This run uses the IHP SG13G2 PDK with a modified .lib file. The gates' delay, capacitance and power values were changed, so the results differ from those of the original IHP SG13G2. The other PDK files (.lef, .gds, wire RC) are unchanged.

$ cat src/rtl/wiener_filter_apply.sv
// Per-block Wiener gain divider and pixel filter.
// Gain and mean are double-buffered so a block's gain is computed while the previous block streams.
module wiener_filter_apply #(
    parameter int DATA_WIDTH    = 8,
    parameter int TOTAL_SAMPLES = 64,
    parameter int GAIN_FRAC     = 8
) (
    input  logic                      clk,
    input  logic                      rst,
    input  logic                      start_of_frame,
    input  logic                      stats_valid,
    input  logic [2*DATA_WIDTH-1:0]   block_variance,
    input  logic [2*DATA_WIDTH-1:0]   block_mean,
    input  logic [2*DATA_WIDTH-1:0]   noise_variance,
    input  logic                      pixel_valid,
    input  logic [DATA_WIDTH-1:0]     pixel_in,
    output logic [DATA_WIDTH-1:0]     pixel_out,
    output logic                      pixel_out_valid,
    output logic                      gain_underrun,
    output logic                      stats_overrun
);
    localparam int SW = 2 * DATA_WIDTH;
    localparam int RW = SW + 1;
    localparam int GW = GAIN_FRAC + 1;
    localparam int CW = $clog2(TOTAL_SAMPLES);
    localparam int KW = $clog2(GAIN_FRAC + 1);
    localparam int PW = DATA_WIDTH + GAIN_FRAC + 2;
    localparam logic [GW-1:0]        GAIN_ONE = {1'b1, {GAIN_FRAC{1'b0}}};
    localparam logic [KW-1:0]        LAST_BIT = KW'(GAIN_FRAC);
    localparam logic signed [PW-1:0] PIX_MAX  = $signed({{(PW-DATA_WIDTH){1'b0}}, {DATA_WIDTH{1'b1}}});

    typedef enum logic [1:0] {
        ST_IDLE = 2'd0,
        ST_DIV  = 2'd1,
        ST_DONE = 2'd2
    } state_t;

    state_t                   state_r, state_nxt_s;
    logic [RW-1:0]            rem_r, rem_sub_s;
    logic [SW-1:0]            divisor_r;
    logic [GW-1:0]            quot_r, gain_sat_s;
    logic [KW-1:0]            bit_cnt_r;
    logic [DATA_WIDTH-1:0]    mean_lat_r;
    logic                     rem_ge_s, num_zero_s, done_s, promote_s;

    logic [GW-1:0]            gain_pend_r, gain_act_r, gain_use_s;
    logic [DATA_WIDTH-1:0]    mean_pend_r, mean_act_r, mean_use_s;
    logic                     pend_valid_r;
    logic [CW-1:0]            pix_count_r;

    logic signed [DATA_WIDTH:0] diff_s;
    logic signed [PW-1:0]       prod_s, shifted_s, sum_s;
    logic signed [PW-1:0]       s1_prod_r;
    logic [DATA_WIDTH-1:0]      s1_mean_r, clamp_s;
    logic                       s1_valid_r;

    // Divider control, restoring-step arithmetic and quotient saturation
    always_comb begin
        state_nxt_s = state_r;
        num_zero_s  = (block_variance == {SW{1'b0}}) || (block_variance <= noise_variance);
        rem_ge_s    = (rem_r >= {1'b0, divisor_r});
        done_s      = (state_r == ST_DONE);
        promote_s   = pixel_valid && (pix_count_r == {CW{1'b0}});
        if (rem_ge_s) begin
            rem_sub_s = rem_r - {1'b0, divisor_r};
        end else begin
            rem_sub_s = rem_r;
        end
        if (quot_r > GAIN_ONE) begin
            gain_sat_s = GAIN_ONE;
        end else begin
            gain_sat_s = quot_r;
        end
        case (state_r)
            ST_IDLE: begin
                if (stats_valid) begin
                    state_nxt_s = ST_DIV;
                end else begin
                    state_nxt_s = ST_IDLE;
                end
            end
            ST_DIV: begin
                if (bit_cnt_r == LAST_BIT) begin
                    state_nxt_s = ST_DONE;
                end else begin
                    state_nxt_s = ST_DIV;
                end
            end
            ST_DONE: state_nxt_s = ST_IDLE;
            default: state_nxt_s = ST_IDLE;
        endcase
    end

    // Divider state and datapath registers
    always_ff @(posedge clk or posedge rst) begin
        if (rst) begin
            state_r    <= ST_IDLE;
            rem_r      <= {RW{1'b0}};
            divisor_r  <= {SW{1'b0}};
            quot_r     <= {GW{1'b0}};
            bit_cnt_r  <= {KW{1'b0}};
            mean_lat_r <= {DATA_WIDTH{1'b0}};
        end else begin
            state_r <= state_nxt_s;
            case (state_r)
                ST_IDLE: begin
                    if (stats_valid) begin
                        // Divisor forced non-zero so a zero numerator always yields gain 0
                        rem_r      <= num_zero_s ? {RW{1'b0}} : {1'b0, block_variance - noise_variance};
                        divisor_r  <= (block_variance == {SW{1'b0}}) ? SW'(1) : block_variance;
                        quot_r     <= {GW{1'b0}};
                        bit_cnt_r  <= {KW{1'b0}};
                        mean_lat_r <= block_mean[DATA_WIDTH-1:0];
                    end
                end
                ST_DIV: begin
                    quot_r    <= {quot_r[GW-2:0], rem_ge_s};
                    rem_r     <= {rem_sub_s[RW-2:0], 1'b0};
                    bit_cnt_r <= bit_cnt_r + KW'(1);
                end
                default: begin
                end
            endcase
        end
    end

    // Pending/active gain buffers and sticky error flags
    always_ff @(posedge clk or posedge rst) begin
        if (rst) begin
            gain_pend_r   <= {GW{1'b0}};
            mean_pend_r   <= {DATA_WIDTH{1'b0}};
            pend_valid_r  <= 1'b0;
            gain_act_r    <= {GW{1'b0}};
            mean_act_r    <= {DATA_WIDTH{1'b0}};
            gain_underrun <= 1'b0;
            stats_overrun <= 1'b0;
        end else begin
            if (promote_s && pend_valid_r) begin
                gain_act_r <= gain_pend_r;
                mean_act_r <= mean_pend_r;
            end
            // A DONE write wins over the clear from a same-cycle promotion
            if (done_s) begin
                gain_pend_r  <= gain_sat_s;
                mean_pend_r  <= mean_lat_r;
                pend_valid_r <= 1'b1;
            end else if (promote_s && pend_valid_r) begin
                pend_valid_r <= 1'b0;
            end
            if (start_of_frame) begin
                gain_underrun <= 1'b0;
                stats_overrun <= 1'b0;
            end else begin
                if (promote_s && !pend_valid_r) begin
                    gain_underrun <= 1'b1;
                end
                if ((stats_valid && (state_r != ST_IDLE)) || (done_s && pend_valid_r)) begin
                    stats_overrun <= 1'b1;
                end
            end
        end
    end

    // Pixel position within the block
    always_ff @(posedge clk or posedge rst) begin
        if (rst) begin
            pix_count_r <= {CW{1'b0}};
        end else if (start_of_frame) begin
            pix_count_r <= {CW{1'b0}};
        end else if (pixel_valid) begin
            pix_count_r <= pix_count_r + CW'(1);
        end
    end

    // First pixel of a block sees the freshly promoted gain and mean; output clamp
    always_comb begin
        if (promote_s && pend_valid_r) begin
            gain_use_s = gain_pend_r;
            mean_use_s = mean_pend_r;
        end else begin
            gain_use_s = gain_act_r;
            mean_use_s = mean_act_r;
        end
        diff_s    = $signed({1'b0, pixel_in}) - $signed({1'b0, mean_use_s});
        prod_s    = PW'(diff_s) * $signed({{(PW-GW){1'b0}}, gain_use_s});
        shifted_s = s1_prod_r >>> GAIN_FRAC;
        sum_s     = shifted_s + $signed({{(PW-DATA_WIDTH){1'b0}}, s1_mean_r});
        if (sum_s[PW-1]) begin
            clamp_s = {DATA_WIDTH{1'b0}};
        end else if (sum_s > PIX_MAX) begin
            clamp_s = {DATA_WIDTH{1'b1}};
        end else begin
            clamp_s = sum_s[DATA_WIDTH-1:0];
        end
    end

    // Two-stage pixel pipeline
    always_ff @(posedge clk or posedge rst) begin
        if (rst) begin
            s1_prod_r       <= {PW{1'b0}};
            s1_mean_r       <= {DATA_WIDTH{1'b0}};
            s1_valid_r      <= 1'b0;
            pixel_out       <= {DATA_WIDTH{1'b0}};
            pixel_out_valid <= 1'b0;
        end else begin
            s1_valid_r      <= pixel_valid;
            pixel_out_valid <= s1_valid_r;
            if (pixel_valid) begin
                s1_prod_r <= prod_s;
                s1_mean_r <= mean_use_s;
            end
            if (s1_valid_r) begin
                pixel_out <= clamp_s;
            end
        end
    end

endmodule

$ cat config.mk
export PLATFORM = ihp-sg13g2
export DESIGN_NAME = wiener_filter_apply
export DESIGN_NICKNAME = d
export VERILOG_FILES = /design/src/rtl/wiener_filter_apply.sv
export SDC_FILE = /design/constraint.sdc
export NUM_CORES = 1
export LEC_CHECK = 0
export ABC_AREA = 1
export ABC_CLOCK_PERIOD_IN_PS = 6100
export BUFFER_PORTS_ARGS = -buffer_cell sg13g2_buf_4
export CAP_MARGIN = 20
export CORE_ASPECT_RATIO = 0.6
export CORE_MARGIN = 24
export CORE_UTILIZATION = 42
export CTS_CLUSTER_SIZE = 7
export DETAILED_ROUTE_END_ITERATION = 6
export GPL_TIMING_DRIVEN = 0
export LIB_FILES = /design/modified/sg13g2_stdcell_typ_1p20V_25C.lib
export REMOVE_ABC_BUFFERS = 1
export SYNTH_ARGS = -nofsm -noshare
export SYNTH_HDL_FRONTEND = slang
export SYNTH_SLANG_ARGS = --single-unit
$ cat constraint.sdc
create_clock -name clk -period 6.1 [get_ports clk]
set_clock_uncertainty 0.1 [all_clocks]
set_input_delay 1.525 -clock clk [delete_from_list [all_inputs] [get_ports clk]]
set_output_delay 1.525 -clock clk [all_outputs]
set_load 0.02 [all_outputs]
$ cat ihp-sg13g2_excerpts/config.mk
# Excerpt of ihp-sg13g2/config.mk
# A value set with ?= is a default, which the design's own settings replace.
export DONT_USE_CELLS += \
sg13g2_lgcp_1 \
sg13g2_sighold \
sg13g2_slgcp_1 \
sg13g2_dfrbp_2
export CORE_MARGIN ?= 17.5
export PLACE_DENSITY ?= 0.65
export MIN_ROUTING_LAYER    ?= Metal2
export MAX_ROUTING_LAYER    ?= Metal5
$ cat ihp-sg13g2_excerpts/tech.lef
# Excerpt of ihp-sg13g2/lef/sg13g2_tech.lef
LAYER Metal2
  TYPE ROUTING ;
  DIRECTION VERTICAL ;
  PITCH 0.48 ;
  WIDTH 0.20 ;
END Metal2
LAYER Metal3
  TYPE ROUTING ;
  DIRECTION HORIZONTAL ;
  PITCH 0.42 ;
  WIDTH 0.20 ;
END Metal3
LAYER Metal4
  TYPE ROUTING ;
  DIRECTION VERTICAL ;
  PITCH 0.48 ;
  WIDTH 0.20 ;
END Metal4
LAYER Metal5
  TYPE ROUTING ;
  DIRECTION HORIZONTAL ;
  PITCH 0.42 ;
  WIDTH 0.20 ;
END Metal5
# Excerpt of ihp-sg13g2/lef/sg13g2_stdcell.lef
SITE CoreSite
  CLASS CORE ;
  SIZE 0.48 BY 3.78 ;
END CoreSite
$ cat ihp-sg13g2_excerpts/setRC.tcl
# Excerpt of ihp-sg13g2/setRC.tcl
# Resistance in kohm and capacitance in pF, per um of wire. Final timing uses extracted values instead.
set_layer_rc -layer Metal2 -resistance 2.53519E-03 -capacitance 1.69121E-04
set_layer_rc -layer Metal3 -resistance 1.54329E-03 -capacitance 1.82832E-04
set_layer_rc -layer Metal4 -resistance 6.31424E-04 -capacitance 1.66454E-04
set_layer_rc -layer Metal5 -resistance 6.84051E-04 -capacitance 8.57431E-05
set_wire_rc -signal -resistance 2.07259E-03 -capacitance 1.73072E-04
set_wire_rc -clock -resistance 2.48603E-03 -capacitance 1.44812E-04
$ cat ihp-sg13g2_excerpts/modified/cells.lib
/* Modified .lib (not the original IHP SG13G2 values) */
/* An excerpt, not the whole library; the values are the modified ones that the flow read. It holds,
   for a selection of cell families, the type with the most total area after synthesis of the first
   run. Some cells of the worst setup path after synthesis of the first run are included. Delay
   tables are given for some arcs of that path, cut to the rows and columns near its slews and
   loads. Where several tables fit an arc's edges, the slowest sets its delay; tables that set no
   delay on this path are left out. Further tables are examples, with their first few index points
   only. Everything else is left out. */
/* /design/modified/sg13g2_stdcell_typ_1p20V_25C.lib (modified) */
library (sg13g2_stdcell_typ_1p20V_25C) {
  delay_model : table_lookup;
  capacitive_load_unit (1,pf);
  leakage_power_unit : "1pW";
  time_unit : "1ns";
  voltage_unit : "1V";
  input_threshold_pct_fall : 50;
  input_threshold_pct_rise : 50;
  nom_voltage : 1.2;
  output_threshold_pct_fall : 50;
  output_threshold_pct_rise : 50;
  slew_lower_threshold_pct_fall : 20;
  slew_lower_threshold_pct_rise : 20;
  slew_upper_threshold_pct_fall : 80;
  slew_upper_threshold_pct_rise : 80;
  power_lut_template (POWER_7x7ds1) {
    variable_1 : input_transition_time;
    variable_2 : total_output_net_capacitance;
  }
  lu_table_template (TIMING_DELAY_7x7ds1) {
    variable_1 : input_net_transition;
    variable_2 : total_output_net_capacitance;
  }
  power_lut_template (passive_POWER_7x1ds1) {
    variable_1 : input_transition_time;
  }
  cell (sg13g2_a21oi_1) {
    area : 9.072;
    cell_leakage_power : 135.083;
    pin (Y) {
      direction : "output";
      function : "!((A1*A2)+B1)";
    }
    pin (A1) {
      direction : "input";
      capacitance : 0.0030742;
    }
    pin (A2) {
      direction : "input";
      capacitance : 0.00311048;
    }
    pin (B1) {
      direction : "input";
      capacitance : 0.00293586;
    }
  }
  cell (sg13g2_a21oi_2) {
    area : 14.5152;
    pin (Y) {
      direction : "output";
      function : "!((A1*A2)+B1)";
      timing () {
        related_pin : "B1";
        timing_sense : negative_unate;
        timing_type : combinational;
        when : "(A1 * !A2)";
        cell_rise (TIMING_DELAY_7x7ds1) {
          index_1 ("0.0186, 0.0966");
          index_2 ("0.001, 0.0468, 0.078");
          values ( \
            "0.0305514, 0.13467, 0.203476", \
            "0.0502013, 0.16145, 0.230433" \
          );
        }
      }
    }
    pin (A1) {
      direction : "input";
      capacitance : 0.0059293;
    }
    pin (A2) {
      direction : "input";
      capacitance : 0.00620189;
    }
    pin (B1) {
      direction : "input";
      capacitance : 0.00575291;
    }
  }
  cell (sg13g2_and2_1) {
    area : 9.072;
    cell_leakage_power : 111.464;
    pin (X) {
      direction : "output";
      function : "(A*B)";
      timing () {
        related_pin : "A";
        timing_sense : positive_unate;
        timing_type : combinational;
        cell_rise (TIMING_DELAY_7x7ds1) {
          index_1 ("0.0186, 0.0966");
          index_2 ("0.001, 0.0234");
          values ( \
            "0.0430934, 0.0878033", \
            "0.0640167, 0.109359" \
          );
        }
      }
    }
    pin (A) {
      direction : "input";
      capacitance : 0.00312735;
    }
    pin (B) {
      direction : "input";
      capacitance : 0.00311943;
    }
  }
  cell (sg13g2_buf_1) {
    area : 7.2576;
    cell_leakage_power : 172.095;
    pin (X) {
      direction : "output";
      function : "A";
    }
    pin (A) {
      direction : "input";
      capacitance : 0.00226339;
    }
  }
  cell (sg13g2_buf_8) {
    area : 23.5872;
    pin (X) {
      direction : "output";
      function : "A";
      timing () {
        related_pin : "A";
        timing_sense : positive_unate;
        timing_type : combinational;
        cell_rise (TIMING_DELAY_7x7ds1) {
          index_1 ("0.0966, 0.174, 0.3294");
          index_2 ("0.001, 0.1872, 0.312");
          values ( \
            "0.101173, 0.181111, 0.228326", \
            "0.127738, 0.209796, 0.25691", \
            "0.166152, 0.25303, 0.299763" \
          );
        }
      }
    }
    pin (A) {
      direction : "input";
      capacitance : 0.00856578;
    }
  }
  cell (sg13g2_dfrbpq_1) {
    area : 48.9888;
    cell_leakage_power : 469.675;
    pin (Q) {
      direction : "output";
      function : "IQ";
      timing () {
        related_pin : "CLK";
        timing_sense : non_unate;
        timing_type : rising_edge;
        cell_rise (TIMING_DELAY_7x7ds1) {
          index_1 ("0.0186, 0.0966, 0.174");
          index_2 ("0.001, 0.0234, 0.039");
          values ( \
            "0.159438, 0.225987, 0.270169", \
            "0.197761, 0.264896, 0.309197", \
            "0.223943, 0.290955, 0.335244" \
          );
        }
      }
    }
    pin (CLK) {
      direction : "input";
      capacitance : 0.00299125;
      internal_power () {
        rise_power (passive_POWER_7x1ds1) {
          index_1 ("0.0186, 0.0966");
          values ( \
            "0.013698, 0.013219" \
          );
        }
      }
    }
    pin (D) {
      direction : "input";
      capacitance : 0.00153319;
    }
    pin (RESET_B) {
      direction : "input";
      capacitance : 0.00549359;
    }
    ff (IQ,IQN) {
      clear : "RESET_B'";
      clocked_on : "CLK";
      next_state : "D";
    }
  }
  cell (sg13g2_inv_1) {
    area : 5.4432;
    cell_leakage_power : 76.8639;
    pin (Y) {
      direction : "output";
      function : "!(A)";
      timing () {
        related_pin : "A";
        timing_sense : negative_unate;
        timing_type : combinational;
        cell_fall (TIMING_DELAY_7x7ds1) {
          index_1 ("0.0186, 0.0966, 0.174");
          index_2 ("0.001, 0.0234");
          values ( \
            "0.0204803, 0.0743126", \
            "0.0408747, 0.121385", \
            "0.051919, 0.156452" \
          );
        }
      }
    }
    pin (A) {
      direction : "input";
      capacitance : 0.0031542;
    }
  }
  cell (sg13g2_mux2_1) {
    area : 18.144;
    cell_leakage_power : 177.364;
    pin (X) {
      direction : "output";
      function : "(!S*A0)+(S*A1)";
      timing () {
        related_pin : "A0";
        timing_sense : positive_unate;
        timing_type : combinational;
        cell_rise (TIMING_DELAY_7x7ds1) {
          index_1 ("0.0186, 0.0966");
          index_2 ("0.001, 0.0234");
          values ( \
            "0.0521009, 0.0986729", \
            "0.0755211, 0.122313" \
          );
        }
      }
    }
    pin (A0) {
      direction : "input";
      capacitance : 0.0040318;
    }
    pin (A1) {
      direction : "input";
      capacitance : 0.00418268;
    }
    pin (S) {
      direction : "input";
      capacitance : 0.00732295;
    }
  }
  cell (sg13g2_nand2_1) {
    area : 7.2576;
    cell_leakage_power : 116.181;
    pin (Y) {
      direction : "output";
      function : "!(A*B)";
      timing () {
        related_pin : "A";
        timing_sense : negative_unate;
        timing_type : combinational;
        cell_rise (TIMING_DELAY_7x7ds1) {
          index_1 ("0.0186, 0.0966");
          index_2 ("0.001, 0.0234");
          values ( \
            "0.0229452, 0.0877289", \
            "0.0441427, 0.130808" \
          );
        }
      }
    }
    pin (A) {
      direction : "input";
      capacitance : 0.00415574;
    }
    pin (B) {
      direction : "input";
      capacitance : 0.00428849;
    }
  }
  cell (sg13g2_nor2_1) {
    area : 7.2576;
    cell_leakage_power : 88.7281;
    pin (Y) {
      direction : "output";
      function : "!(A+B)";
      internal_power () {
        related_pin : "B";
        rise_power (POWER_7x7ds1) {
          index_1 ("0.0186, 0.0966, 0.174");
          index_2 ("0.001, 0.0234, 0.039");
          values ( \
            "0.00214703, 0.00254861, 0.00255102", \
            "0.00206685, 0.00230515, 0.00233929", \
            "0.00221496, 0.00228389, 0.00230219" \
          );
        }
      }
    }
    pin (A) {
      direction : "input";
      capacitance : 0.00291905;
    }
    pin (B) {
      direction : "input";
      capacitance : 0.0028023;
    }
  }
  cell (sg13g2_nor4_1) {
    area : 10.8864;
    pin (Y) {
      direction : "output";
      function : "!(A+B+C+D)";
      timing () {
        related_pin : "D";
        timing_sense : negative_unate;
        timing_type : combinational;
        cell_rise (TIMING_DELAY_7x7ds1) {
          index_1 ("0.0186, 0.0966");
          index_2 ("0.001, 0.0234");
          values ( \
            "0.0441951, 0.211224", \
            "0.059359, 0.227019" \
          );
        }
      }
    }
    pin (A) {
      direction : "input";
      capacitance : 0.00286728;
    }
    pin (B) {
      direction : "input";
      capacitance : 0.00288288;
    }
    pin (C) {
      direction : "input";
      capacitance : 0.00285344;
    }
    pin (D) {
      direction : "input";
      capacitance : 0.00271929;
    }
  }
  cell (sg13g2_o21ai_1) {
    area : 9.072;
    cell_leakage_power : 164.632;
    pin (Y) {
      direction : "output";
      function : "!((A1+A2)*B1)";
      timing () {
        related_pin : "A1";
        timing_sense : negative_unate;
        timing_type : combinational;
        cell_rise (TIMING_DELAY_7x7ds1) {
          index_1 ("0.0186, 0.0966");
          index_2 ("0.001, 0.0234");
          values ( \
            "0.0494627, 0.165484", \
            "0.0705577, 0.189464" \
          );
        }
      }
    }
    pin (A1) {
      direction : "input";
      capacitance : 0.00455159;
    }
    pin (A2) {
      direction : "input";
      capacitance : 0.00450981;
    }
    pin (B1) {
      direction : "input";
      capacitance : 0.004333;
    }
  }
  cell (sg13g2_or2_1) {
    area : 9.072;
    cell_leakage_power : 101.108;
    pin (X) {
      direction : "output";
      function : "(A+B)";
      timing () {
        related_pin : "A";
        timing_sense : positive_unate;
        timing_type : combinational;
        cell_rise (TIMING_DELAY_7x7ds1) {
          index_1 ("0.0186, 0.0966, 0.174");
          index_2 ("0.001, 0.0234");
          values ( \
            "0.0326927, 0.0709578", \
            "0.0542476, 0.0928162", \
            "0.0681483, 0.107221" \
          );
        }
      }
    }
    pin (A) {
      direction : "input";
      capacitance : 0.00311063;
    }
    pin (B) {
      direction : "input";
      capacitance : 0.00289437;
    }
  }
  cell (sg13g2_xnor2_1) {
    area : 14.5152;
    cell_leakage_power : 262.935;
    pin (Y) {
      direction : "output";
      function : "!(A^B)";
      timing () {
        related_pin : "B";
        timing_sense : positive_unate;
        timing_type : combinational;
        when : "A";
        cell_rise (TIMING_DELAY_7x7ds1) {
          index_1 ("0.0186, 0.0966, 0.174");
          index_2 ("0.001, 0.0234");
          values ( \
            "0.0394817, 0.0782397", \
            "0.058192, 0.097824", \
            "0.0705738, 0.110724" \
          );
        }
      }
      internal_power () {
        related_pin : "B";
        rise_power (POWER_7x7ds1) {
          index_1 ("0.0186, 0.0966, 0.174");
          index_2 ("0.001, 0.0234");
          values ( \
            "0.00763647, 0.00760474", \
            "0.00731277, 0.00746412", \
            "0.00731813, 0.0074775" \
          );
        }
      }
    }
    pin (A) {
      direction : "input";
      capacitance : 0.0053407;
    }
    pin (B) {
      direction : "input";
      capacitance : 0.00483389;
    }
  }
}
The following results are with the modified .lib, not the original.
# The excerpt's cells in the synthesized netlist of the first run
# synth_cell_usage
cell_type	n	area_um2
dfrbpq_1	127	6221.6
nor2_1	318	2307.9
xnor2_1	108	1567.6
a21oi_1	111	1007.0
inv_1	178	968.9
mux2_1	16	290.3
nand2_1	38	275.8
a21oi_2	16	232.2
buf_1	20	145.2
o21ai_1	16	145.2
nor4_1	12	130.6
buf_8	5	117.9
and2_1	12	108.9
or2_1	2	18.1
types not in the excerpt (20)	333	3711.1
total	1312	17248.3

# Slew, load and delay along the worst setup path after synthesis of the first run
# OpenSTA, ideal clock, no wires.
# synth_path_start
kind	in2reg
port_arrival_ns	1.5250
# synth_arcs
cell_type	pins	edge_in_out	input_transition_ns	fanout	output_load_pF	cell_delay_ns
buf_16	A->X	rise->rise	0.0000	6	0.0391	0.0589
inv_8	A->Y	rise->fall	0.0247	8	0.0298	0.0270
nor3_2	C->Y	fall->rise	0.0193	1	0.0032	0.0350
inv_1	A->Y	rise->fall	0.0376	2	0.0079	0.0440
nor3_2	C->Y	fall->rise	0.0348	6	0.0268	0.1046
buf_8	A->X	rise->rise	0.1256	10	0.0510	0.1328
nor2b_2	A->Y	rise->fall	0.0462	1	0.0056	0.0208
a21oi_2	B1->Y	fall->rise	0.0165	3	0.0111	0.0530
xnor2_1	B->Y	rise->rise	0.0553	2	0.0055	0.0561
nor2b_2	B_N->Y	rise->rise	0.0466	3	0.0113	0.0760
nor3_2	C->Y	rise->fall	0.0404	2	0.0079	0.0229
nor3_2	C->Y	fall->rise	0.0214	1	0.0056	0.0421
[13 not listed]	n/a	n/a	n/a	n/a	n/a	n/a
xnor2_1	B->Y	rise->rise	0.0676	2	0.0077	0.0630
xnor2_1	B->Y	rise->rise	0.0577	2	0.0078	0.0608
xor2_1	B->X	rise->fall	0.0575	2	0.0106	0.0564
nor2_2	B->Y	fall->rise	0.0497	2	0.0054	0.0333
nor2b_1	B_N->Y	rise->rise	0.0284	1	0.0056	0.0639
nor2b_2	A->Y	rise->fall	0.0402	2	0.0101	0.0236
nor2b_2	A->Y	fall->rise	0.0208	1	0.0056	0.0279
nor2b_2	A->Y	rise->fall	0.0263	2	0.0054	0.0171
nor4_1	D->Y	fall->rise	0.0162	2	0.0057	0.0790
nor3_1	C->Y	rise->fall	0.0987	1	0.0055	0.0387
nor3_2	B->Y	fall->rise	0.0320	1	0.0056	0.0555
nor2b_2	A->Y	rise->fall	0.0450	1	0.0015	0.0170
# synth_path_end
t_arrival_ns	3.4801
required_time_ns	5.8825
path_slack_ns	2.4024

The following results are with the modified .lib, not the original.
==> results, run 1 <==
- The run finished, with violations left.
- The checks that failed: max-fanout violations.
- The final number of max-transition violations is 0.
- Dividing the detail-routed via count by the number of cells gives 5.71.
- The routed layout has 8,355 vias.
- In the layout the commonest cells are 318 x nor2_1, 179 x inv_1, 127 x dfrbpq_1.
- The top-level I/O count is 72.
- The fill cell total of the finished layout is 2,357.
- During tapcell insertion the tool placed 0 well taps.
- The synthesized design contains 127 register bits.
- The clock tree from TritonCTS is done.
- The total number of placement rows is 40.
- The library cell used most frequently in the layout, excluding fill and tap cells, is nor2_1.
- For the pin with the worst max-slew slack, the measured transition is 0.462 ns.
- The synthesized instance count is 1,312.
- Across the run, the number of max-cap violations was 0.
- The worst hold slack is 0.121 ns.
- The HPWL reported at the end of detailed placement is 29,000 microns.
- The required time at the endpoint of the critical path is 6.29 ns.
- The routability congestion estimate is 0.473.
- The first detailed-routing pass took 5 iterations.
- The pin count of the biggest net entering global routing is 17.
- The number of failing setup endpoints in the final timing report is 0.
- After synthesis, the cell types taking the most area are dfrbpq_1 36%, nor2_1 13%, xnor2_1 9.1%.
- The die is 205 microns tall.
- The slowest stage of the critical path is the buf_1 cell.
- The floorplan die area is 0.0635 sq mm.
- The nature of the critical path startpoint is an input port.
- The portion of synthesized cell area occupied by the leading cell type is 0.361.
- The clock latency on the worst-skew pair is 0.40 ns.
- The fraction of final layout cells with drive strength greater than 1 is 0.117.
- Buffers placed on the I/O ports in this run total 63.
- In this run the standard cell core region covers 0.0396 sq mm.
- After clock tree synthesis, the clock-pin slew on the worst setup and hold paths is 0.03 ns.
- The via count of the first global-routing pass is 8,883.
- For the finished layout, the period the worst path requires is 4.96 ns.
- The number of design rule violations left after detail routing is 0.
- The first-pass GRT wire length is 55,800 microns.
- The repair_antennas step left the layout with diodes totalling 0.
- The number of antenna violations at the first check in global routing was 0.
- The final layout contains routed wiring with a total length of 34,800 microns.
- The first routing iteration left 360 violations.
- The power per cell area is 239 mW/mm^2.
- For this run, the register share of the synthesized area comes to 0.361.
- The total negative setup slack is 0 ns.
- Timing would allow up to 202 MHz.
- The number of distinct standard cells referenced by the synthesized netlist is 34.
- The final hold violation count was 0.
- In this run the worst path has a maximum fanout of 8.
- The post-layout net count is 1,525.
- For this run, the total global-route usage over all layers was measured as 0.0730.
- Measured on the finished design, the core utilization comes to 0.501.
- The synthesis warning total is 1.
- The clock net in this run drives a total of 127 sinks.
- The post-cts repair resize count is 0.
- Setup repair after global routing left no endpoint under its margin.
- The number of setup buffers added after CTS is 0.
- The cell area that synthesis handed to floorplanning was 0.0172 sq mm.
- Of the available clock period, the critical path in the final layout requires 0.813.
- The buffer levels on the longest clock path is 3.
- The global route total overflow is 0.
- The data arrival time of the critical path is 5.15 ns.
- Once detail routing completed, the nets flagged for antenna violations numbered 0.
- Counting the buffers created by CTS gives 49.
- The min-delay analysis places its worst path in the category reg2reg.
- The initial core utilization is 0.436.
- The analysis attributes to cell leakage a power of 1240 nW.
- A synthesized cell averages 13.1 sq um.
- The max-fanout violation count came to 1.
- The die span in x is 310 microns.
- The worst pin sits at a relative slew slack of 0.816.
- The endpoint kind of the worst setup timing path is a register.
- The detailed-route wire length per cell is 23.8 microns.
- Clock tree synthesis selected as its root buffer the cell buf_8.
- The area growth from synthesis to layout is 14.8%.
- The category of the most critical setup path is in2reg.
- The biggest area contributor in the post-synthesis netlist is dfrbpq_1.
- The H-tree was split into 5 levels.
- The number of hold-repair buffers added at the cts stage is 0.
- IR analysis of the VDD net gives a maximum drop of 6.68 mV.
- The delay of the slowest cell on the worst path is 0.28 ns.
- By instance count, the cell type seen most on the critical path is nor2b_2.
-- routing by layer --
| layer | GRT usage | wire, microns |
|---|---|---|
| Metal2 | 0.150 | 15800 |
| Metal3 | 0.142 | 18700 |
| Metal4 | 0 | 344 |
| Metal5 | 0 | 0 |
-- final timing paths --
| check | depth (start not counted) | slack [ns] | start | to |
|---|---|---|---|---|
| min reg2reg | 0 | 0.12 | s1_valid_r$_DFF_PP0_ | pixel_out_valid$_DFF_PP0_ |
| max reg2reg | 31 | 2.32 | divisor_r[0]$_DFFE_PP0P_ | rem_r[10]$_DFFE_PP0P_ |
| min in group asynchronous | 4 | 1.63 | rst | pix_count_r[5]$_DFFE_PP0P_ |
| min | 0 | 0.12 | s1_valid_r$_DFF_PP0_ | pixel_out_valid$_DFF_PP0_ |
| max | 42 | 1.14 | pixel_valid | s1_prod_r[16]$_DFFE_PP0P_ |
| max in group asynchronous | 7 | 3.28 | rst | gain_pend_r[0]$_DFFE_PP0P_ |
-- through the flow --
stage	instances	setup WS (ns)	total power, mW	area (sq um)
final	1463	1.14	4.74	19800
after global routing	1463	0.843	5.02	19800
after CTS	1463	1.17	4.74	19800
after detailed placement	1413	0.754	3.87	18300
after global placement	1341	0.783	3.79	17800
after floorplan	1278	1.84	3.43	16900
-- power by group --
part | internal (mW) | switching, mW | total, mW
clock | 0.544 | 0.315 | 0.860
sequential | 1.96 | 0.133 | 2.10
combinational | 0.720 | 1.06 | 1.78
total | 3.23 | 1.51 | 4.74
-- cell families after synthesis --
group	share of synthesized area
compound gates	0.113
simple gates	0.279
xor+xnor	0.148
mux	0.0168
buf+inv	0.0827
flops	0.361
-- cell usage after synthesis (all sizes together) --
library cell and number:
a21o 12, a21oi 127, a221oi 5, a22oi 31, and2 12, and3 1, buf 34, dfrbpq 127
inv 185, mux2 16, nand2 38, nand2b 9, nand3 1, nand4 2, nor2 329, nor2b 104
nor3 73, nor4 12, o21ai 16, or2 2, xnor2 108, xor2 68
-- sequential cells by signal, summed over array words and instances, names as in the netlist --
| name | count |
|---|---|
| rem_r | 17 |
| pix_count_r | 6 |
| pend_valid_r | 1 |
| quot_r | 9 |
| s1_prod_r | 10 |
| mean_pend_r | 8 |
| s1_mean_r | 8 |
| mean_lat_r | 8 |
| stats_overrun | 1 |
| pixel_out | 8 |
| state_r | 2 |
| s1_valid_r | 1 |
| gain_pend_r | 9 |
| pixel_out_valid | 1 |
| divisor_r | 16 |
| mean_act_r | 8 |
| gain_underrun | 1 |
| bit_cnt_r | 4 |
| gain_act_r | 9 |
-- critical path, delay by kind of cell --
family,cells,cell delay [ns]
AND/OR/NAND/NOR,25,1.36
XOR/XNOR,6,0.50
buffers and inverters,9,1.52
AO/OA/AOI/OAI,2,0.24
-- cell type report --
cell class                      instances  area, sq um  area share
Clock buffer                           49         1500      0.0760
Clock inverter                          1         5.44    0.000275
Inverter                              185         1030      0.0522
Multi-Input combinational cell        966         9600       0.485
Sequential cell                       127         6220       0.314
Timing Repair Buffer                  135         1440      0.0726
Power figures use the tool's default switching activity.
==> inputs of run 2 (changes only) <==
Settings changed: ABC_CLOCK_PERIOD_IN_PS 6100 to 4680.
Clock period 6.1 ns to 4.68 ns, I/O delays scaled along.
The following results are with the modified .lib, not the original.
==> run 2 against run 1 <==
  * The flow still finishes with violations (max-fanout violations)
  * Sequential share of layout area hardly changed
  * Largest cell class unchanged
  * Critical endpoint unchanged
  * Combinational power up 31%
  * Flip-flop and latch count unchanged
  * Largest power group unchanged
  * Highest routed layer unchanged
  * Sequential power is 30% higher
==> results, run 2 (synthesis results as in run 1) <==
- The area growth from synthesis to layout is 14.8%.
- The total negative setup slack is 0 ns.
- The final critical-path share of the clock period is 0.928.
- The maximum vdd ir drop is 8.71 mV.
- Data on the critical path arrives at its endpoint at 4.53 ns.
- The via count of the first global-routing pass is 8,883.
- In this run the horizontal extent of the chip is 310 microns.
- For this run, the top clock speed supported by timing is 230 MHz.
- The setup slack after layout is 0.336 ns.
- After legalization and detailed placement, the total HPWL measured 29,000 microns.
- The routed length on Metal4 is 226 microns.
- The final design area excluding fillers is 0.0198 sq mm.
- The design draws 6.18 mW.
- The delay of the slowest cell on the worst path is 0.22 ns.
- Counting flops per register, the top entry is rem_r.
- The top-level I/O count is 72.
- The slew at the pin closest to its max-slew limit is 0.463 ns.
- The sequential standard cell area is 0.00622 sq mm.
- The congestion estimate from routability-driven global placement came to 0.473.
- The share of total power consumed by net switching is 0.319.
- The filler cells instantiated in the layout total 2,358.
- The register share of total power is 0.442.
- For the worst-skew pair, the clock arrives at the later sink with an insertion delay of 0.40 ns.
- Dividing the detail-routed wire length by the instance count gives 23.8 microns.
- In the final layout, the multi-input gates occupy 0.00960 sq mm.
- The first global-routing pass estimated 55,800 microns of wire.
- The number of buffers inserted to repair setup after CTS is 0.
- The max-fanout violation count was 1.
- The H-tree was split into 5 levels.
- Leaving out fill and tap cells, the most frequent cell in the layout is nor2_1.
- Once placement finished, the instance area stood at 0.0183 sq mm.
- The global route total overflow is 0.
- The launch point of the worst hold path is s1_valid_r$_DFF_PP0_.
- Setup violations remaining at the end of the flow were counted as 0.
- The post-route core utilization is 0.501.
- The worst pin sits at a relative slew slack of 0.816.
- The nature of the critical path startpoint is an input port.
- The critical-path maximum fanout is 8.
- Entering global routing, the biggest net connects 17 pins.
- The floorplan has 40 rows.
- The longest clock path from root to sink contains 3 buffers.
- The largest registers in the layout are rem_r (17), divisor_r (16), s1_prod_r (10).
- The number of antenna violations at the first check in global routing is 0.
- TritonCTS built the clock tree.
- Tracing the worst setup path back leads to its startpoint at pixel_valid.
- Among all stages on the critical path, the largest delay is contributed by buf_2.
- Power spread over the standard cell area amounts to 312 mW/mm^2.
- The die is 205 microns tall.
- The clock period minus final worst setup slack is 4.34 ns.
- The count of inserted antenna diode cells is 0.
- The fraction of final layout cells with drive strength greater than 1 is 0.118.
- The final reports fail on max-fanout violations.
- The total of buffers placed on input and output ports is 63.
- The via-per-instance ratio is 5.73.
- The amount of wire on Metal3 after detailed routing is 18,700 microns.
- The number of flip-flops in the largest register is 17.
- The number of optimization iterations in the first detailed-route pass is 4.
- The cell repeated most along the worst path is nor2b_2.
- Across all layers, the routed design uses 8,381 vias.
- The buffer type at the clock tree root is buf_8.
- The class of the most critical hold timing path is reg2reg.
- The number of buffers created by CTS is 49.
- In this run the power spent charging and discharging nets is 1.97 mW.
- Of the total power, the clock network draws 0.181.
- The inserted tap cell count is 0.
- The endpoint kind of the worst setup timing path is a register.
- The static leakage is 1240 nW.
- In the global route stage, overall resource usage came out at 0.0730.
- The area of the core is 0.0396 sq mm.
- Counting every sink on the clock net gives 127.
- The clock-pin slew reported for the worst setup and hold paths after clock tree synthesis is 0.03 ns.
- Setup repair after global routing left no endpoint under its margin.
- The final hold violation count is 0.
- The remaining number of nets flagged by the antenna check after routing is 0.
- The Metal2 wire length is 15,900 microns.
- The worst setup timing slack at the placement stage is -0.311 ns.
- Of the total power, combinational logic draws 0.377.
- In this run the critical register-to-register path is launched from divisor_r[0]$_DFFE_PP0P_.
- The aggregate routed wire length is 34,800 microns.
- Data on the critical path is required at its endpoint by 4.87 ns.
- Among cell families on the critical path, the largest total delay comes from simple AND/OR/NAND/NOR gates.
- The category of the most critical setup path is in2reg.
- The number of buffers and inverters on the critical path is 8.
- In the routed design, unresolved DRC markers number 0.
- The max-cap violation count is 0.
- The final number of max-transition violations is 0.
- The initial core utilization is 0.436.
- The internal power of the cells totals 4.20 mW.
- The die covers 0.0635 sq mm.
- The flow ran to the end, but the final reports show violations.
- In this run, the number of DRC markers left after iteration 0 of detailed routing was 345.
- The post-layout net count is 1,524.
- The top cell types in the final layout, fill and taps aside, are 318 x nor2_1, 179 x inv_1, 127 x dfrbpq_1.
## run 2: cell types whose count changed in the layout (fill, tap and decap cells not counted)
cell	before	now
buf_2	0	2
buf_1	72	69
## run 2: power groups by stage
| stage | logic (mW) | registers, mW | clock network [mW] |
|---|---|---|---|
| final | 2.33 | 2.73 | 1.12 |
| after global routing | 2.60 | 2.76 | 1.18 |
| after CTS | 2.32 | 2.73 | 1.13 |
| after detailed placement | 2.30 | 2.75 | 0 |
| after global placement | 2.18 | 2.76 | 0 |
| after floorplan | 1.74 | 2.73 | 0 |
## run 2: metal layers
metal,share of wire,track usage
Metal5,0,0
Metal4,0.0065,0
Metal3,0.54,0.142
Metal2,0.46,0.150
## run 2: area by class of cell
cell class	instances	share of cell area
multi-input cells	966	0.485
flip-flops and latches	127	0.314
clock buffers	49	0.0760
repair buffers	134	0.0724
inverters	185	0.0522
clock inverters	1	0.000275
## run 2: final timing paths
kind                       slack (ns)  depth (start not counted)                          to
hold / removal                   0.12                          0   pixel_out_valid$_DFF_PP0_
setup reg to reg                 0.85                         31        rem_r[4]$_DFFE_PP0P_
max in group asynchronous        2.22                          7  gain_pend_r[0]$_DFFE_PP0P_
setup / recovery                 0.34                         41   s1_prod_r[16]$_DFFE_PP0P_
min in group asynchronous        1.28                          4  pix_count_r[5]$_DFFE_PP0P_
hold reg to reg                  0.12                          0   pixel_out_valid$_DFF_PP0_
## run 2: through the flow
step	hold slack, ns	instances
after floorplan	0.0984	1278
after global placement	0.102	1341
after detailed placement	0.114	1413
after CTS	0.121	1463
after global routing	0.126	1462
final	0.121	1462
## run 2: timing repair
item,CTS,global route
hold buffers,0,0
gates resized for setup,0,2
endpoints found under the setup margin,0,6
==> inputs of run 3 (changes only) <==
Settings changed: ABC_CLOCK_PERIOD_IN_PS 4680 to 4280, CORE_UTILIZATION 42 to 62, PLACE_DENSITY set to 0.83.
Clock period 4.68 ns to 4.28 ns, I/O delays scaled along.
The following results are with the modified .lib, not the original.
==> run 3 against run 2 <==
  * The flow still finishes with violations (max-fanout violations)
  * Register-to-register slack worse by 0.54 ns
  * Critical path type is now reg2reg
  * Global-route usage up 3.0 points
  * Sequential share of layout area about the same
  * Clock power increased by 12%
==> results, run 3 (synthesis results as in run 1) <==
- In the final layout, the share of cells above drive strength 1 is 0.121.
- Summed over all nets, the half-perimeter wirelength after detailed placement is 28,000 microns.
- Among all stages on the critical path, the largest delay is contributed by nor3_1.
- The maximum level of the CTS H-tree is 5.
- The number of optimization iterations in the first detailed-route pass is 5.
- The clock latency on the worst-skew pair is 0.40 ns.
- Setup violations remaining at the end of the flow were counted as 0.
- The routed length on Metal4 is 1230 microns.
- The number of antenna violations at the first check in global routing is 0.
- The detailed router's first-iteration violation count is 453.
- For this run, the top clock speed supported by timing is 252 MHz.
- The maximum vdd ir drop is 7.96 mV.
- At the placement stage, the worst setup path has a slack of -0.460 ns.
- The critical-path maximum fanout is 8.
- The checks that failed: max-fanout violations.
- The amount of wire on Metal3 after detailed routing is 16,900 microns.
- The filler cells instantiated in the layout total 1,227.
- The top-level I/O count is 72.
- CTS placed an instance of buf_8 at the clock tree root.
- After detailed routing, the average wire length per cell comes to 24.4 microns.
- Setup repair after global routing left no endpoint under its margin.
- CTS saw 127 sinks.
- The cell that appears most often on the critical path is a21oi_1.
- The max-cap violation count is 0.
- From synthesis to final layout, the design area changed by 15.0%.
- The total area inside the core boundary comes to 0.0268 sq mm.
- In the global route stage, overall resource usage came out at 0.103.
- The worst setup path is launched from a register.
- For this run, design rule violations remaining after detail routing come to 0.
- The count of buffers added on input and output ports is 63.
- The required time at the endpoint of the critical path is 4.45 ns.
- The global route total overflow is 0.
- The Metal2 wire length is 17,700 microns.
- The via count of the first global-routing pass is 8,949.
- In the layout the commonest cells are 318 x nor2_1, 179 x inv_1, 127 x dfrbpq_1.
- The final number of max-transition violations was 0.
- The run finished, with violations left.
- Measured against its own limit, the worst slew margin works out to 0.824.
- The largest registers in the layout are rem_r (17), divisor_r (16), s1_prod_r (10).
- In this run the power density over the cells is 346 mW/mm^2.
- The post-route core utilization is 0.739.
- The number of buffers created by CTS is 49.
- The remaining number of nets flagged by the antenna check after routing is 0.
- The most common library cell in the layout ignoring fill and taps is nor2_1.
- The setup slack after layout is 0.313 ns.
- In the routed layout, each cell is associated on average with a via count of 5.94.
- On the worst path, the slowest cell contributes a delay of 0.28 ns.
- For this configuration, the core starts out at a cell density of 0.643.
- The class of the most critical hold timing path is reg2reg.
- In this run the horizontal extent of the chip is 263 microns.
- The vertical extent of the die is 177 microns.
- The worst setup path is captured at a register.
- The first-pass GRT wire length is 56,700 microns.
- The worst path needs 3.97 ns of the cycle, external delays included.
- At the worst endpoint, the arrival time is 4.13 ns.
- The number of hold-repair buffers added at the cts stage is 0.
- The final critical-path share of the clock period is 0.927.
- The inserted tap cell count is 0.
- The number of flip-flops in the largest register is 17.
- The final hold violation count is 0.
- The register with the highest flop count is rem_r.
- The total number of placement rows is 33.
- The die covers 0.0467 sq mm.
- The count of inserted antenna diode cells is 0.
- The max-fanout violation count was 1.
- Wires add up to 35,800 microns.
- TritonCTS built the clock tree.
- The pin count of the biggest net entering global routing is 17.
- The post-layout net count is 1,527.
- The static leakage is 585 nW.
- Summing over every cut layer, the via total after detailed routing is 8,708.
- The congestion estimate from routability-driven global placement came to 0.492.
- The buffer levels on the longest clock path is 3.
- The slew at the pin closest to its max-slew limit is 0.440 ns.
- The category of the most critical setup path is reg2reg.
- The clock-pin slew reported for the worst setup and hold paths after clock tree synthesis is 0.03 ns.
[run 3: cell types whose count changed in the layout (fill, tap and decap cells not counted)]
cell,previous run,this run
buf_1,69,68
buf_2,2,6
[run 3: final cells by class]
class                   instances  area (sq um)  area share
repair buffers                137          1460      0.0737
clock inverters                 1          5.44    0.000274
clock buffers                  49          1500      0.0759
multi-input cells             966          9600       0.484
flip-flops and latches        127          6220       0.314
inverters                     185          1030      0.0522
[run 3: layer usage]
metal / global-route usage / part of all wire
Metal4: 0.000847 / 0.034
Metal5: 0 / 0
Metal2: 0.242 / 0.49
Metal3: 0.177 / 0.47
[run 3: power breakdown]
| part | switching [mW] | internal (mW) | total (mW) |
|---|---|---|---|
| Clock | 0.470 | 0.775 | 1.25 |
| Sequential | 0.196 | 2.80 | 2.99 |
| Combinational | 1.60 | 1.03 | 2.63 |
[run 3: worst paths after layout]
kind                                           from                         end  slack [ns]  cells past startpoint
hold reg to reg                s1_valid_r$_DFF_PP0_   pixel_out_valid$_DFF_PP0_        0.11                      0
max in group asynchronous                       rst  pix_count_r[4]$_DFFE_PP0P_        2.19                      6
min in group asynchronous                       rst     gain_act_r[6]$_DFF_PP0_        1.22                      4
setup reg to reg           divisor_r[0]$_DFFE_PP0P_       rem_r[10]$_DFFE_PP0P_        0.31                     31
hold / removal                 s1_valid_r$_DFF_PP0_   pixel_out_valid$_DFF_PP0_        0.11                      0
setup / recovery           divisor_r[0]$_DFFE_PP0P_       rem_r[10]$_DFFE_PP0P_        0.31                     31
[run 3: worst max-delay path, delay by kind of cell, from the launching register on]
kind | cells | cell delay [ns]
compound gates | 16 | 1.73
buf+inv | 8 | 1.21
flops | 1 | 0.21
simple gates | 7 | 0.58
[run 3: repair_timing]
action,CTS,global route
gates resized for setup,1,5
setup buffers,0,0
endpoints found under the setup margin,2,13
[run 3: stage by stage]
stage	std cells	instance area (sq um)	setup TNS (ns)	hold WS (ns)	power (mW)
after floorplan	1278	16900	0	0.0984	4.88
after global placement	1341	17800	-47.21	0.103	5.35
after detailed placement	1416	18300	-3.21	0.102	5.52
after CTS	1466	19800	0	0.111	6.82
after global routing	1465	19800	0	0.119	7.24
final	1465	19800	0	0.110	6.87
